**config.mk**
```make
export PLATFORM = asap7
export DESIGN_NAME = overflow_interval_ctrl
export DESIGN_NICKNAME = d
export VERILOG_FILES = /design/src/rtl/overflow_interval_ctrl.sv
export SDC_FILE = /design/constraint.sdc
export NUM_CORES = 1
export LEC_CHECK = 0
export BUFFER_PORTS_ARGS = -buffer_cell BUFx2_ASAP7_75t_R
export CORE_UTILIZATION = 50
export CORNER = TC
export DETAILED_ROUTE_END_ITERATION = 6
export PLACE_DENSITY_LB_ADDON = 0.12
export SKIP_CTS_REPAIR_TIMING = 1
export SYNTH_ARGS = -nofsm -noshare
export SYNTH_HDL_FRONTEND = slang
export SYNTH_SLANG_ARGS = --single-unit
```
**constraint.sdc**
```tcl
# times in ps, capacitances in fF
create_clock -name clk_i -period 1433 [get_ports clk_i]
set_input_delay 71.65 -clock clk_i [delete_from_list [all_inputs] [get_ports clk_i]]
set_output_delay 71.65 -clock clk_i [all_outputs]
set_load 2 [all_outputs]
```
**src/rtl/overflow_interval_ctrl.sv**
```systemverilog
// Write-side controller for the overflow-interval circular buffer.
// Define OVF_CTRL_STATS_EN to add write/merge/drop statistics counters.
module overflow_interval_ctrl #(
  parameter int unsigned TIMEOUT  = 16,
  parameter int unsigned BUF_SIZE = 32
) (
  input  logic        clk_i,
  input  logic        rst_ni,
  input  logic        req0_valid_i,
  output logic        req0_ready_o,
  input  logic [31:0] req0_first_i,
  input  logic [31:0] req0_last_i,
  input  logic        req1_valid_i,
  output logic        req1_ready_o,
  input  logic [31:0] req1_first_i,
  input  logic [31:0] req1_last_i,
  input  logic        flush_i,
  output logic        flush_done_o,
  output logic        buf_wr_o,
  output logic [31:0] buf_first_o,
  output logic [31:0] buf_last_o,
  output logic [5:0]  occupancy_o,
  output logic        pending_o
`ifdef OVF_CTRL_STATS_EN
  ,
  output logic [31:0] stat_writes_o,
  output logic [31:0] stat_merges_o,
  output logic [31:0] stat_drops_o
`endif
);

  typedef enum logic [1:0] {
    S_IDLE,
    S_HOLD,
    S_FLUSH
  } state_e;

  typedef struct packed {
    logic [31:0] first;
    logic [31:0] last;
  } ivl_t;

  localparam logic [31:0] TMAX    = 32'(TIMEOUT - 1);
  localparam logic [5:0]  OCC_MAX = 6'(BUF_SIZE);

  state_e      state_q, state_d;
  ivl_t        pend_q, pend_d;
  ivl_t        wrv_q, wrv_d;
  ivl_t        in_ivl, merged;
  logic [31:0] timer_q, timer_d;
  logic        rr_q, rr_d;
  logic        wr_q, wr_d;
  logic        done_q, done_d;
  logic [5:0]  occ_q;
  logic        open, gnt0, gnt1;
  logic        acc, bad, mergeable;
  logic [32:0] pend_last1, in_last1;

  // rr_q=0 favours req0 when both ports are valid
  assign open = !flush_i && (state_q != S_FLUSH);
  assign gnt0 = req0_valid_i && (!req1_valid_i || !rr_q);
  assign gnt1 = req1_valid_i && (!req0_valid_i || rr_q);

  assign req0_ready_o = open && gnt0;
  assign req1_ready_o = open && gnt1;
  assign acc = req0_ready_o || req1_ready_o;

  assign in_ivl = req1_ready_o ? {req1_first_i, req1_last_i}
                               : {req0_first_i, req0_last_i};
  assign bad = in_ivl.first > in_ivl.last;

  // 33-bit so that last=0xFFFFFFFF does not wrap to 0
  assign pend_last1 = {1'b0, pend_q.last} + 33'd1;
  assign in_last1   = {1'b0, in_ivl.last} + 33'd1;
  assign mergeable  = ({1'b0, in_ivl.first} <= pend_last1) &&
                      (in_last1 >= {1'b0, pend_q.first});

  assign merged.first = (in_ivl.first < pend_q.first) ?
                        in_ivl.first : pend_q.first;
  assign merged.last  = (in_ivl.last > pend_q.last) ?
                        in_ivl.last : pend_q.last;

  always_comb begin
    state_d = state_q;
    pend_d  = pend_q;
    timer_d = timer_q;
    rr_d    = rr_q;
    wr_d    = 1'b0;
    wrv_d   = wrv_q;
    done_d  = 1'b0;
    if (acc) rr_d = gnt0;
    unique case (state_q)
      S_IDLE: begin
        if (flush_i) begin
          state_d = S_FLUSH;
        end else if (acc && !bad) begin
          pend_d  = in_ivl;
          timer_d = '0;
          state_d = S_HOLD;
        end
      end
      S_HOLD: begin
        if (flush_i) begin
          wr_d    = 1'b1;
          wrv_d   = pend_q;
          timer_d = '0;
          state_d = S_FLUSH;
        end else if (acc) begin
          if (!bad) begin
            timer_d = '0;
            if (mergeable) begin
              pend_d = merged;
            end else begin
              wr_d   = 1'b1;
              wrv_d  = pend_q;
              pend_d = in_ivl;
            end
          end
        end else if (TIMEOUT != 0 && timer_q == TMAX) begin
          wr_d    = 1'b1;
          wrv_d   = pend_q;
          timer_d = '0;
          state_d = S_IDLE;
        end else if (TIMEOUT != 0) begin
          timer_d = timer_q + 32'd1;
        end
      end
      S_FLUSH: begin
        done_d  = 1'b1;
        state_d = S_IDLE;
      end
      default: state_d = S_IDLE;
    endcase
  end

  always_ff @(posedge clk_i or negedge rst_ni) begin
    if (!rst_ni) begin
      state_q <= S_IDLE;
      pend_q  <= '0;
      wrv_q   <= '0;
      timer_q <= '0;
      rr_q    <= 1'b0;
      wr_q    <= 1'b0;
      done_q  <= 1'b0;
      occ_q   <= '0;
    end else begin
      state_q <= state_d;
      pend_q  <= pend_d;
      wrv_q   <= wrv_d;
      timer_q <= timer_d;
      rr_q    <= rr_d;
      wr_q    <= wr_d;
      done_q  <= done_d;
      if (wr_d && occ_q != OCC_MAX) occ_q <= occ_q + 6'd1;
    end
  end

  assign buf_wr_o     = wr_q;
  assign buf_first_o  = wrv_q.first;
  assign buf_last_o   = wrv_q.last;
  assign flush_done_o = done_q;
  assign occupancy_o  = occ_q;
  assign pending_o    = state_q == S_HOLD;

`ifdef OVF_CTRL_STATS_EN
  logic [31:0] swr_q, smg_q, sdr_q;
  logic        merge_ev, drop_ev;

  assign drop_ev  = acc && bad;
  assign merge_ev = acc && !bad && state_q == S_HOLD && mergeable;

  always_ff @(posedge clk_i or negedge rst_ni) begin
    if (!rst_ni) begin
      swr_q <= '0;
      smg_q <= '0;
      sdr_q <= '0;
    end else begin
      if (wr_d)     swr_q <= swr_q + 32'd1;
      if (merge_ev) smg_q <= smg_q + 32'd1;
      if (drop_ev)  sdr_q <= sdr_q + 32'd1;
    end
  end

  assign stat_writes_o = swr_q;
  assign stat_merges_o = smg_q;
  assign stat_drops_o  = sdr_q;
`endif

endmodule

```
==> results of run 1 <==
==> layout make-up <==
class,count,share of cell area
Multi-Input combinational cell,1435,0.593
Sequential cell,171,0.242
Inverter,155,0.0255
Timing Repair Buffer,222,0.0651
Tap cell,162,0.0176
Tie cell,171,0.0279
Clock inverter,15,0.00951
Clock buffer,17,0.0198
==> cells by family after synthesis <==
family	after synthesis
other	1
adders and majority gates	47
buffers and inverters	300
AOI/OAI and AO/OA	560
xor gates and xnor gates	159
DFF	171
and+or+nand+nor	669
==> synthesized netlist by cell type <==
cell         number  area (um2)
XOR2x2           45        7.22
AOI22x1          13        1.90
BUFx4f            3       0.350
NAND3x1           8        1.28
INVx1           154        6.74
AO21x1           92        8.05
AO211x2           2       0.467
AND5x1           24        2.80
OAI22x1          11        1.60
AO221x1          23        3.35
OA31x2            6        1.31
NOR2x1           25        2.19
AND4x1           60        6.12
AO31x2            5        1.17
INVx5             1       0.102
DFFASRHQNx1     171        64.8
BUFx2           114        8.31
AOI21x1          73        8.51
AND2x2          103        9.01
OR4x1            38        3.88
OAI21x1          49        5.72
TIEHIx1           1      0.0437
AO22x1           28        3.67
AOI211x1         12        2.10
NOR3x1           10        1.60
OA211x2          52        6.07
OA22x2            1       0.146
OA222x2           7        1.22
NAND2x1         157        13.7
AND3x1           91        7.96
AOI221x1          3       0.612
AO222x2           3       0.525
XNOR2x2         114        18.3
BUFx6f           16        2.33
OA33x2            1       0.146
OR2x2            54        4.72
BUFx12f           1       0.262
AO32x1            8       0.933
OR3x1            86        7.52
BUFx3            11       0.962
MAJx2            47        6.17
OR5x1            13        1.52
OA221x2           1       0.233
OA21x2          170        17.4
==> placed cells by master, fill, tap and decap left out, types with 52 or more instances in the layout <==
master	instances
AND2x2	103
AND3x1	91
AND4x1	60
AO21x1	91
AOI21x1	73
BUFx2	208
DFFASRHQNx1	171
INVx1	153
NAND2x1	157
OA211x2	52
OA21x2	170
OR2x2	54
OR3x1	86
TIEHIx1	171
XNOR2x2	114
==> how the worst min path moves through the flow <==
stage              startpoint               to  slack [ps]  cells past startpoint
2_1_floorplan          rst_ni   buf_first_o[0]          50                      0
3_3_place_gp   buf_last_o[26]   buf_last_o[26]          70                      2
3_5_place_dp    buf_last_o[8]    buf_last_o[8]          70                      2
4_1_cts                rst_ni   buf_last_o[28]          -2                      1
5_1_grt                rst_ni  buf_first_o[30]           2                      2
6_report               rst_ni  buf_first_o[30]           6                      2
==> flip-flops by register name (all words and copies together) (netlist names) <==
register      flops
flush_done_o      1
buf_last_o       32
occupancy_o       6
timer_q          32
buf_first_o      32
buf_wr_o          1
rr_q              1
pend_q           64
state_q           2
==> stage by stage <==
stage	cells	util	total power, mW
2_1_floorplan	2077	-	0.708
3_3_place_gp	2311	0.539	0.781
3_5_place_dp	2311	0.539	0.785
4_1_cts	2343	0.556	0.947
5_1_grt	2348	0.558	0.979
6_report	2348	0.558	0.948
==> layer usage <==
| layer | vias up | part of all wire | track usage |
|---|---|---|---|
| M7 | - | 0.00030 | 0.000480 |
| M6 | 2 | 0.00015 | 0 |
| M5 | 5 | 0.025 | 0.0276 |
| M4 | 172 | 0.12 | 0.0416 |
| M3 | 1476 | 0.49 | 0.268 |
| M2 | 11053 | 0.37 | 0.318 |
| M1 | 7134 | - | - |
==> power breakdown <==
group          switching [mW]  internal (mW)  leakage [nW]
combinational           0.216          0.264           159
sequential             0.0884          0.219          31.5
clock                  0.0735         0.0868          10.8
==> summary.txt, run 1 <==
Detailed routing
  – Wire length on M2: 2440 um
  – DR vias: 19842
  – Antenna viol nets, final: 0
  – Initial drt markers: 476
  – WL M3: 3220 um
  – DR pass1 iterations: 4
  – Residual DRC: 0
  – Drt wl/cell: 2.81 um
  – Via density: 8.45
  – Post-Route WL: 6610 um
  – M4 wire len: 777 um

Synth
  – Largest family of logic cells by synthesized area: compound AO/OA/AOI/OAI gates
  – Post-Syn Instances: 1907
  – Avg Inst Size Synth: 0.127 um2
  – Synth warnings: 1
  – Xor/xnor cell area share of the yosys netlist: 0.105
  – Compound-Gate Fraction of Synth Area: 0.268
  – Distinct cells, synth: 44
  – Adder-cell area share of the yosys netlist: 0.0254
  – #FFs+latches synth: 171
  – Simple-gate share of the synthesized area: 0.257
  – Syn Std Cell Area: 243 um2
  – Post-synthesis sequential area ratio: 0.267

Finish
  – Layout Nets: 2306
  – Finished Cell Area: 268 um2
  – Multi-input gate area: 159 um2
  – Synthesis-to-finish area growth: 10.4%
  – Fill cells: 2706
  – Fraction of final layout cells sized beyond drive strength 1: 0.397
  – Ant. Diodes: 0
  – Reg area: 64.8 um2

Die
  – Die area: 578 um2
  – Die W: 24.0 um
  – Io pins: 208
  – Die Height: 24.0 um
  – Core area: 481 um2
  – Num rows: 81
  – Initial Util: 0.506

Critical path
  – CP Depth: 15
  – Worst setup path endpoint: pend_q[19]
  – Internal reg-to-reg setup slack: 514 ps
  – CP Max Fanout: 78
  – Critical path capture point type: register
  – CP max stage cell: NAND2x1
  – R2r endpoint: pend_q[19]
  – WP buf/inv: 2
  – Worst reg-to-reg path cell count: 15
  – CP startpoint: rr_q
  – Crit-path cells: NAND2x1, NAND2x1, BUFx6f, OA21x2, AO21x1, AND5x1, XNOR2x2, XOR2x2, AND5x1, NAND3x1, OR4x1, AOI22x1, AO31x2, BUFx3, OA21x2
  – R2R Path Start: rr_q
  – Setup CP Type: reg -> reg
  – Top Family by Delay on Critical Path: simple AND/OR/NAND/NOR gates
  – Worst Path Arrival: 981 ps
  – CP max stage delay: 109 ps
  – CP required: 1495 ps
  – Critical Path Source Type: register

Pwr
  – P_leak: 202 nW
  – Peak supply drop: 1.94 mV
  – P per Cell Area: 3530 nW/um2

Placement
  – Detail Placement HPWL: 5030 um
  – Placed cell areas: 259 um2
  – Port buffer count: 207
  – Setup Slack @ Placement: 538 ps
  – Gp weighted congestion: 0.635

Global route
  – Largest net degree at the start of global routing: 109
  – First-pass GRT wire length: 9750 um
  – Grt total ovfl: 0
  – Vias in the first global route: 17205
  – GRT Util Overall: 0.134

Timing
  – Tcrit/Tclk final: 0.642
  – Clock Skews: 14.1 ps
  – F_max: 1090 MHz
  – Final hold slack: 6.26 ps
  – Final worst slack: 514 ps
  – Pins over their slew limit: 30
  – Final hold violations: 0
  – Final Setup Violations: 0
  – Relative slew slack: -0.0311
  – Sum Neg Setup Slack: 0 ps
  – Slew @ Worst Pin: 330 ps
  – RSZ-0062 raised after global routing: false
  – Minimum clock period: 919 ps

Clock tree
  – CTS root buffer: BUFx8
  – Maximum clock insertion buffer count: 2
  – CTS Buf Count: 17
  – Clock tree from TritonCTS: done
  – Clock sink count: 171
  – Worst-skew pair later-pin latency: 89 ps
  – H-tree levels: 4
  – Clk pin slew, worst setup/hold paths: 16 ps

Job
  – MaxCap Viol Count: 0

Run status
  – Failing checks: max-slew violations
  – Outcome: finished with violations

Worst hold path
  – HP Class: in -> async
No activity file was read; power rests on OpenSTA's default activity.
==> run 2, diff against run 1 <==
Settings changed: ABC_AREA from default to 1.
Clock period 1433 ps to 870 ps, I/O delays scaled along.
==> run 2 against run 1 <==
Net effect:
- the flow now finishes without violations
- register-to-register slack worse by 490 ps
- hold slack worse by 2.9 ps
- non-clock buffer count grew 23
- core utilization up 0.64 points
- routed wire length is 0.33% lower
- via count up 0.23%
- sequential power is 54% higher
- clock-buffer cell count unchanged
- clock skew is 6.2 ps higher
- critical path depth grew 9
- critical path type unchanged
- critical endpoint is now pend_q[37]
==> summary.txt, run 2 <==
Run status
  – Outcome: completed

Synth
  – Syn Std Cell Area: 262 um2
  – Synth warnings: 1
  – Post-Syn Instances: 2206
  – Avg Inst Size Synth: 0.119 um2
  – Most frequent cell after synthesis: NAND2x1
  – #FFs+latches synth: 171
  – Top_reg_cell synth: DFFASRHQNx1
  – Ranking of synthesized cells by area: DFFASRHQNx1 (25%), OAI21x1 (15%), NAND2x1 (13%)
  – FFs w/ async S/R, synth: 1.00
  – Yosys top cell area share: 0.247
  – Post-synthesis sequential area ratio: 0.247
  – Distinct cells, synth: 40
  – Synth cell count leaders: NAND2x1 (379), INVx1 (371), OAI21x1 (328)
  – Yosys top cell by area: DFFASRHQNx1

Clock tree
  – Clock sink count: 171
  – Clock tree from TritonCTS: done
  – CTS root buffer: BUFx8
  – H-tree levels: 4
  – Clk pin slew, worst setup/hold paths: 17 ps
  – Maximum clock insertion buffer count: 2
  – Worst-skew pair later-pin latency: 96 ps
  – CTS Buf Count: 17

Pwr
  – P per Cell Area: 5440 nW/um2
  – Sw frac: 0.470
  – Logic gate share of total power: 0.533
  – Peak supply drop: 1.67 mV
  – NetSw: 0.748 mW
  – Seq pwr share: 0.296
  – Pint: 0.843 mW
  – P_leak: 199 nW
  – Clock Power Share: 0.170
  – Tot Pwr: 1.59 mW

Finish
  – Fill cells: 2964
  – Reg area: 64.8 um2
  – Synthesis-to-finish area growth: 11.6%
  – Most frequent cells in the layout: NAND2x1 (379), INVx1 (371), OAI21x1 (328), NOR2x1 (229), BUFx2 (211)
  – Most flop-heavy register: pend_q
  – Largest register FFs: 64
  – Layout Nets: 2686
  – Ant. Diodes: 0
  – Fraction of final layout cells sized beyond drive strength 1: 0.219
  – Multi-input gate area: 171 um2
  – Commonest non-fill, non-tap cell in the layout: NAND2x1

Die
  – Die Height: 24.9 um
  – Num rows: 84
  – Io pins: 208
  – Die area: 620 um2
  – Die W: 24.9 um
  – Initial Util: 0.506
  – Core area: 518 um2

Job
  – MaxCap Viol Count: 0

Global route
  – Largest net degree at the start of global routing: 113
  – Vias in the first global route: 18127
  – GRT Util Overall: 0.130
  – Grt total ovfl: 0
  – First-pass GRT wire length: 9960 um

Critical path
  – Internal reg-to-reg setup slack: 23 ps
  – Worst Path Arrival: 921 ps
  – Top Family by Delay on Critical Path: simple AND/OR/NAND/NOR gates
  – CP max stage cell: DFFASRHQNx1
  – Setup CP Type: reg -> reg
  – WP buf/inv: 5
  – CP max stage delay: 73 ps
  – Critical path capture point type: register
  – Critical Path Source Type: register
  – CP most frequent cell: OAI21x1
  – CP Max Fanout: 54
  – CP required: 945 ps
  – Crit-path cells: INVx1, OAI21x1, BUFx3, OAI21x1, OAI21x1, NAND2x1, NOR2x1, NAND2x2, NOR2x1, NAND3x1, XOR2x2, NAND2x1, INVx2, NOR2x1, INVx2, NOR2x1, NAND2x1, OAI21x1, OAI21x1, NOR2x1, AOI21x1, BUFx10, NAND2x1, OAI21x1

Detailed routing
  – Initial drt markers: 344
  – Drt wl/cell: 2.41 um
  – Post-Route WL: 6580 um
  – WL M3: 3340 um
  – Antenna viol nets, final: 0
  – M4 wire len: 653 um
  – DR pass1 iterations: 6
  – Wire length on M2: 2350 um
  – Residual DRC: 0
  – DR vias: 19888
  – Via density: 7.27

Timing
  – Final hold violations: 0
  – Tcrit/Tclk final: 0.973
  – Slew @ Worst Pin: 233 ps
  – Relative slew slack: 0.271
  – Final hold slack: 3.33 ps
  – Minimum clock period: 847 ps
  – Sum Neg Setup Slack: 0 ps
  – RSZ-0062 raised after global routing: false
  – Final worst slack: 23.2 ps
  – Clock Skews: 20.2 ps
  – Final Setup Violations: 0
  – Pins over their slew limit: 0
  – F_max: 1180 MHz

Placement
  – Detail Placement HPWL: 5440 um
  – Setup Slack @ Placement: 89.2 ps
  – Gp weighted congestion: 0.625
  – Port buffer count: 207

Worst hold path
  – HP Class: in -> reg
[run 2: changes by cell type after synthesis, sizes merged, moves of 53 or more]
cell	delta
AND2	-60
AND3	-53
BUF	-58
INV	+225
NAND2	+273
NOR2	+214
OA21	-138
OAI21	+279
OR3	-67
XNOR2	-100
[run 2: final cells by class]
class / count / area share
Clock buffer: 17 / 0.0181
Clock inverter: 15 / 0.0101
Inverter: 380 / 0.0573
Multi-Input combinational cell: 1567 / 0.585
Sequential cell: 171 / 0.222
Tap cell: 168 / 0.0167
Tie cell: 171 / 0.0256
Timing Repair Buffer: 245 / 0.0656
[run 2: kinds of logic (layout without fill, tap and decap cells)]
group	Yosys count	after routing	share of synthesized area
and+or+nand+nor	881	881	0.331
AOI/OAI and AO/OA	565	565	0.250
buffers and inverters	467	657	0.100
DFF	171	171	0.247
xor gates and xnor gates	102	102	0.0624
adders and majority gates	19	19	0.00951
other	1	171	0.000167
[run 2: worst paths after layout]
| check | end | cells after the start | startpoint |
|---|---|---|---|
| worst max register to register | pend_q[37] | 24 | state_q[0] |
| worst min register to register | buf_last_o[27] | 1 | buf_last_o[27] |
| worst min-delay path | pend_q[5] | 5 | req0_last_i[5] |
| min in group asynchronous | pend_q[50] | 4 | rst_ni |
| max in group asynchronous | pend_q[8] | 5 | rst_ni |
| worst max-delay path | pend_q[37] | 24 | state_q[0] |
[run 2: power by group through the flow]
stage / Clock [mW] / Combinational (mW) / Sequential (mW)
floorplan: 0 / 0.740 / 0.430
global placement: 0 / 0.841 / 0.475
detailed placement: 0 / 0.848 / 0.477
CTS: 0.274 / 0.850 / 0.473
global route: 0.282 / 0.892 / 0.481
finish: 0.271 / 0.849 / 0.472
[run 2: worst register-to-register path, stage delays in order (launching register included)]
cell and delay [ps]:
DFFASRHQNx1 73, INVx1 28, OAI21x1 60, BUFx3 61
OAI21x1 23, OAI21x1 31, NAND2x1 37, NOR2x1 27
NAND2x2 34, NOR2x1 47, NAND3x1 26, XOR2x2 34
NAND2x1 21, INVx2 11, NOR2x1 19, INVx2 10
NOR2x1 18, NAND2x1 18, OAI21x1 17, OAI21x1 22
NOR2x1 26, AOI21x1 20, BUFx10 35, NAND2x1 120
OAI21x1 17
[run 2: stage by stage]
step / util / instance area (um2) / instances
2_1_floorplan: - / 270 / 2376
3_3_place_gp: 0.548 / 284 / 2697
3_5_place_dp: 0.548 / 284 / 2697
4_1_cts: 0.564 / 292 / 2729
5_1_grt: 0.565 / 293 / 2734
6_report: 0.565 / 293 / 2734
[run 2: routing by layer]
| metal | vias up | global-route usage | share of wire |
|---|---|---|---|
| M7 | - | 0 | 0 |
| M6 | 0 | 0 | 0 |
| M5 | 0 | 0.0345 | 0.036 |
| M4 | 188 | 0.0369 | 0.099 |
| M3 | 1127 | 0.273 | 0.51 |
| M2 | 11010 | 0.286 | 0.36 |
| M1 | 7563 | - | - |
==> run 3, diff against run 2 <==
Settings changed: BUFFER_PORTS_ARGS -buffer_cell BUFx2_ASAP7_75t_R to -buffer_cell BUFx4_ASAP7_75t_R, CTS_BUF_LIST from default to BUFx8_ASAP7_75t_R.
==> run 3 against run 2 <==
Net effect:
- total power is 3.3% lower
- sequential cell count unchanged
- core utilization is 0.71 points higher
- non-clock buffer count fell by 1
- critical endpoint is now buf_first_o[29]
- largest cell class unchanged
- highest routed layer unchanged
==> summary.txt, run 3 (same netlist as run 2, synthesis figures left out) <==
Run status
  – Outcome: completed

Global route
  – First-pass GRT wire length: 9800 um
  – Largest net degree at the start of global routing: 93
  – GRT Util Overall: 0.128
  – Vias in the first global route: 17858
  – Grt total ovfl: 0

Die
  – Core area: 518 um2
  – Die W: 24.9 um
  – Num rows: 84
  – Initial Util: 0.506
  – Io pins: 208
  – Die Height: 24.9 um
  – Die area: 620 um2

Placement
  – Placed cell areas: 290 um2
  – Setup Slack @ Placement: 90.1 ps
  – Port buffer count: 207
  – Placed Cells: 2697
  – Detail Placement HPWL: 5440 um
  – Gp weighted congestion: 0.602

Pwr
  – Peak supply drop: 1.70 mV
  – Tot Pwr: 1.54 mW
  – Logic gate share of total power: 0.573
  – Sw frac: 0.473
  – NetSw: 0.728 mW
  – Pint: 0.811 mW
  – P_leak: 206 nW
  – Seq pwr share: 0.306
  – P per Cell Area: 5200 nW/um2
  – Clock Power Share: 0.121

Timing
  – Final hold violations: 0
  – Slew @ Worst Pin: 215 ps
  – Clock Skews: 9.37 ps
  – Minimum clock period: 806 ps
  – Pins over their slew limit: 0
  – Final worst slack: 63.7 ps
  – RSZ-0062 raised after global routing: false
  – Final hold slack: 9.92 ps
  – Final Setup Violations: 0
  – Tcrit/Tclk final: 0.927
  – F_max: 1240 MHz
  – Sum Neg Setup Slack: 0 ps
  – Relative slew slack: 0.328

Finish
  – Commonest non-fill, non-tap cell in the layout: NAND2x1
  – Finished Cell Area: 296 um2
  – Fraction of final layout cells sized beyond drive strength 1: 0.219
  – Ant. Diodes: 0
  – Fill cells: 2846
  – Layout Nets: 2685
  – Synthesis-to-finish area growth: 13.0%
  – Fin cells: 2733
  – Reg area: 64.8 um2
  – Most frequent cells in the layout: NAND2x1 (379), INVx1 (371), OAI21x1 (328), NOR2x1 (229), BUFx4 (206)
  – Most flop-heavy register: pend_q
  – Final core occ: 0.572
  – Largest register FFs: 64
  – Multi-input gate area: 171 um2

Detailed routing
  – Via density: 7.31
  – Drt wl/cell: 2.40 um
  – DR vias: 19988
  – Initial drt markers: 353
  – Residual DRC: 0
  – Antenna viol nets, final: 0
  – Post-Route WL: 6550 um
  – DR pass1 iterations: 4

Clock tree
  – H-tree levels: 4
  – Worst-skew pair later-pin latency: 76 ps
  – Maximum clock insertion buffer count: 2
  – CTS Buf Count: 17
  – CTS root buffer: BUFx8
  – Clock tree from TritonCTS: done
  – Clock sink count: 171
  – Clk pin slew, worst setup/hold paths: 22 ps

Job
  – MaxCap Viol Count: 0

Critical path
  – R2R Path Start: state_q[0]
  – CP required: 919 ps
  – Setup CP Type: reg -> reg
  – CP most frequent cell: OAI21x1
  – R2r endpoint: buf_first_o[29]
  – CP max stage cell: DFFASRHQNx1
  – Internal reg-to-reg setup slack: 64 ps
  – Critical path capture point type: register
  – Crit-path cells: INVx1, OAI21x1, BUFx6f, OAI21x1, OAI21x1, NAND2x1, NOR2x1, NAND2x2, NOR2x1, NAND2x1, OAI21x1, AOI21x1, NOR2x1, NAND2x1, NOR2x1, NAND3x1, NOR2x1, OAI21x1, NAND2x1, AOI21x1, BUFx10, NAND2x1, OAI21x1
  – CP Max Fanout: 64
  – Worst reg-to-reg path cell count: 23
  – Critical Path Source Type: register
  – CP max stage delay: 76 ps
  – Worst Path Arrival: 855 ps

Worst hold path
  – HP Class: in -> async
[run 3: worst max-delay path: cells and delay by family (launching register included)]
| kind | cells | cell delay [ps] |
|---|---|---|
| DFF | 1 | 76 |
| buffers and inverters | 3 | 106 |
| and+or+nand+nor | 12 | 328 |
| AOI/OAI and AO/OA | 8 | 188 |
[run 3: how the worst max path moves through the flow]
stage          slack [ps]  depth (start not counted)  startpoint              end
2_1_floorplan         211                         25  state_q[1]       pend_q[40]
3_3_place_gp          102                         26  state_q[1]    buf_last_o[8]
3_5_place_dp           90                         25  state_q[1]       pend_q[37]
4_1_cts                91                         25  state_q[1]       pend_q[37]
5_1_grt                46                         25  state_q[0]  buf_first_o[28]
6_report               64                         23  state_q[0]  buf_first_o[29]
[run 3: routing by layer]
metal / vias to the layer above / routed length (um) / share of wire / GRT usage
M1: 7561 / - / - / -
M2: 11097 / 2290 / 0.35 / 0.277
M3: 1165 / 3430 / 0.52 / 0.278
M4: 165 / 625 / 0.095 / 0.0345
M5: 0 / 199 / 0.030 / 0.0302
M6: 0 / 0 / 0 / 0
M7: - / 0 / 0 / 0
[run 3: area by class of cell]
type	instances	area share
clock buffers	17	0.0100
clock inverters	15	0.00925
inverters	380	0.0566
multi-input cells	1567	0.578
flip-flops and latches	171	0.219
well taps	168	0.0165
tie cells	171	0.0253
repair buffers	244	0.0859
[run 3: power by group through the flow]
| stage | clock network [mW] | logic [mW] | registers, mW |
|---|---|---|---|
| 3_5_place_dp | 0 | 0.882 | 0.478 |
| 3_3_place_gp | 0 | 0.874 | 0.476 |
| 6_report | 0.186 | 0.883 | 0.471 |
| 4_1_cts | 0.189 | 0.884 | 0.472 |
| 5_1_grt | 0.196 | 0.924 | 0.480 |
| 2_1_floorplan | 0 | 0.740 | 0.430 |
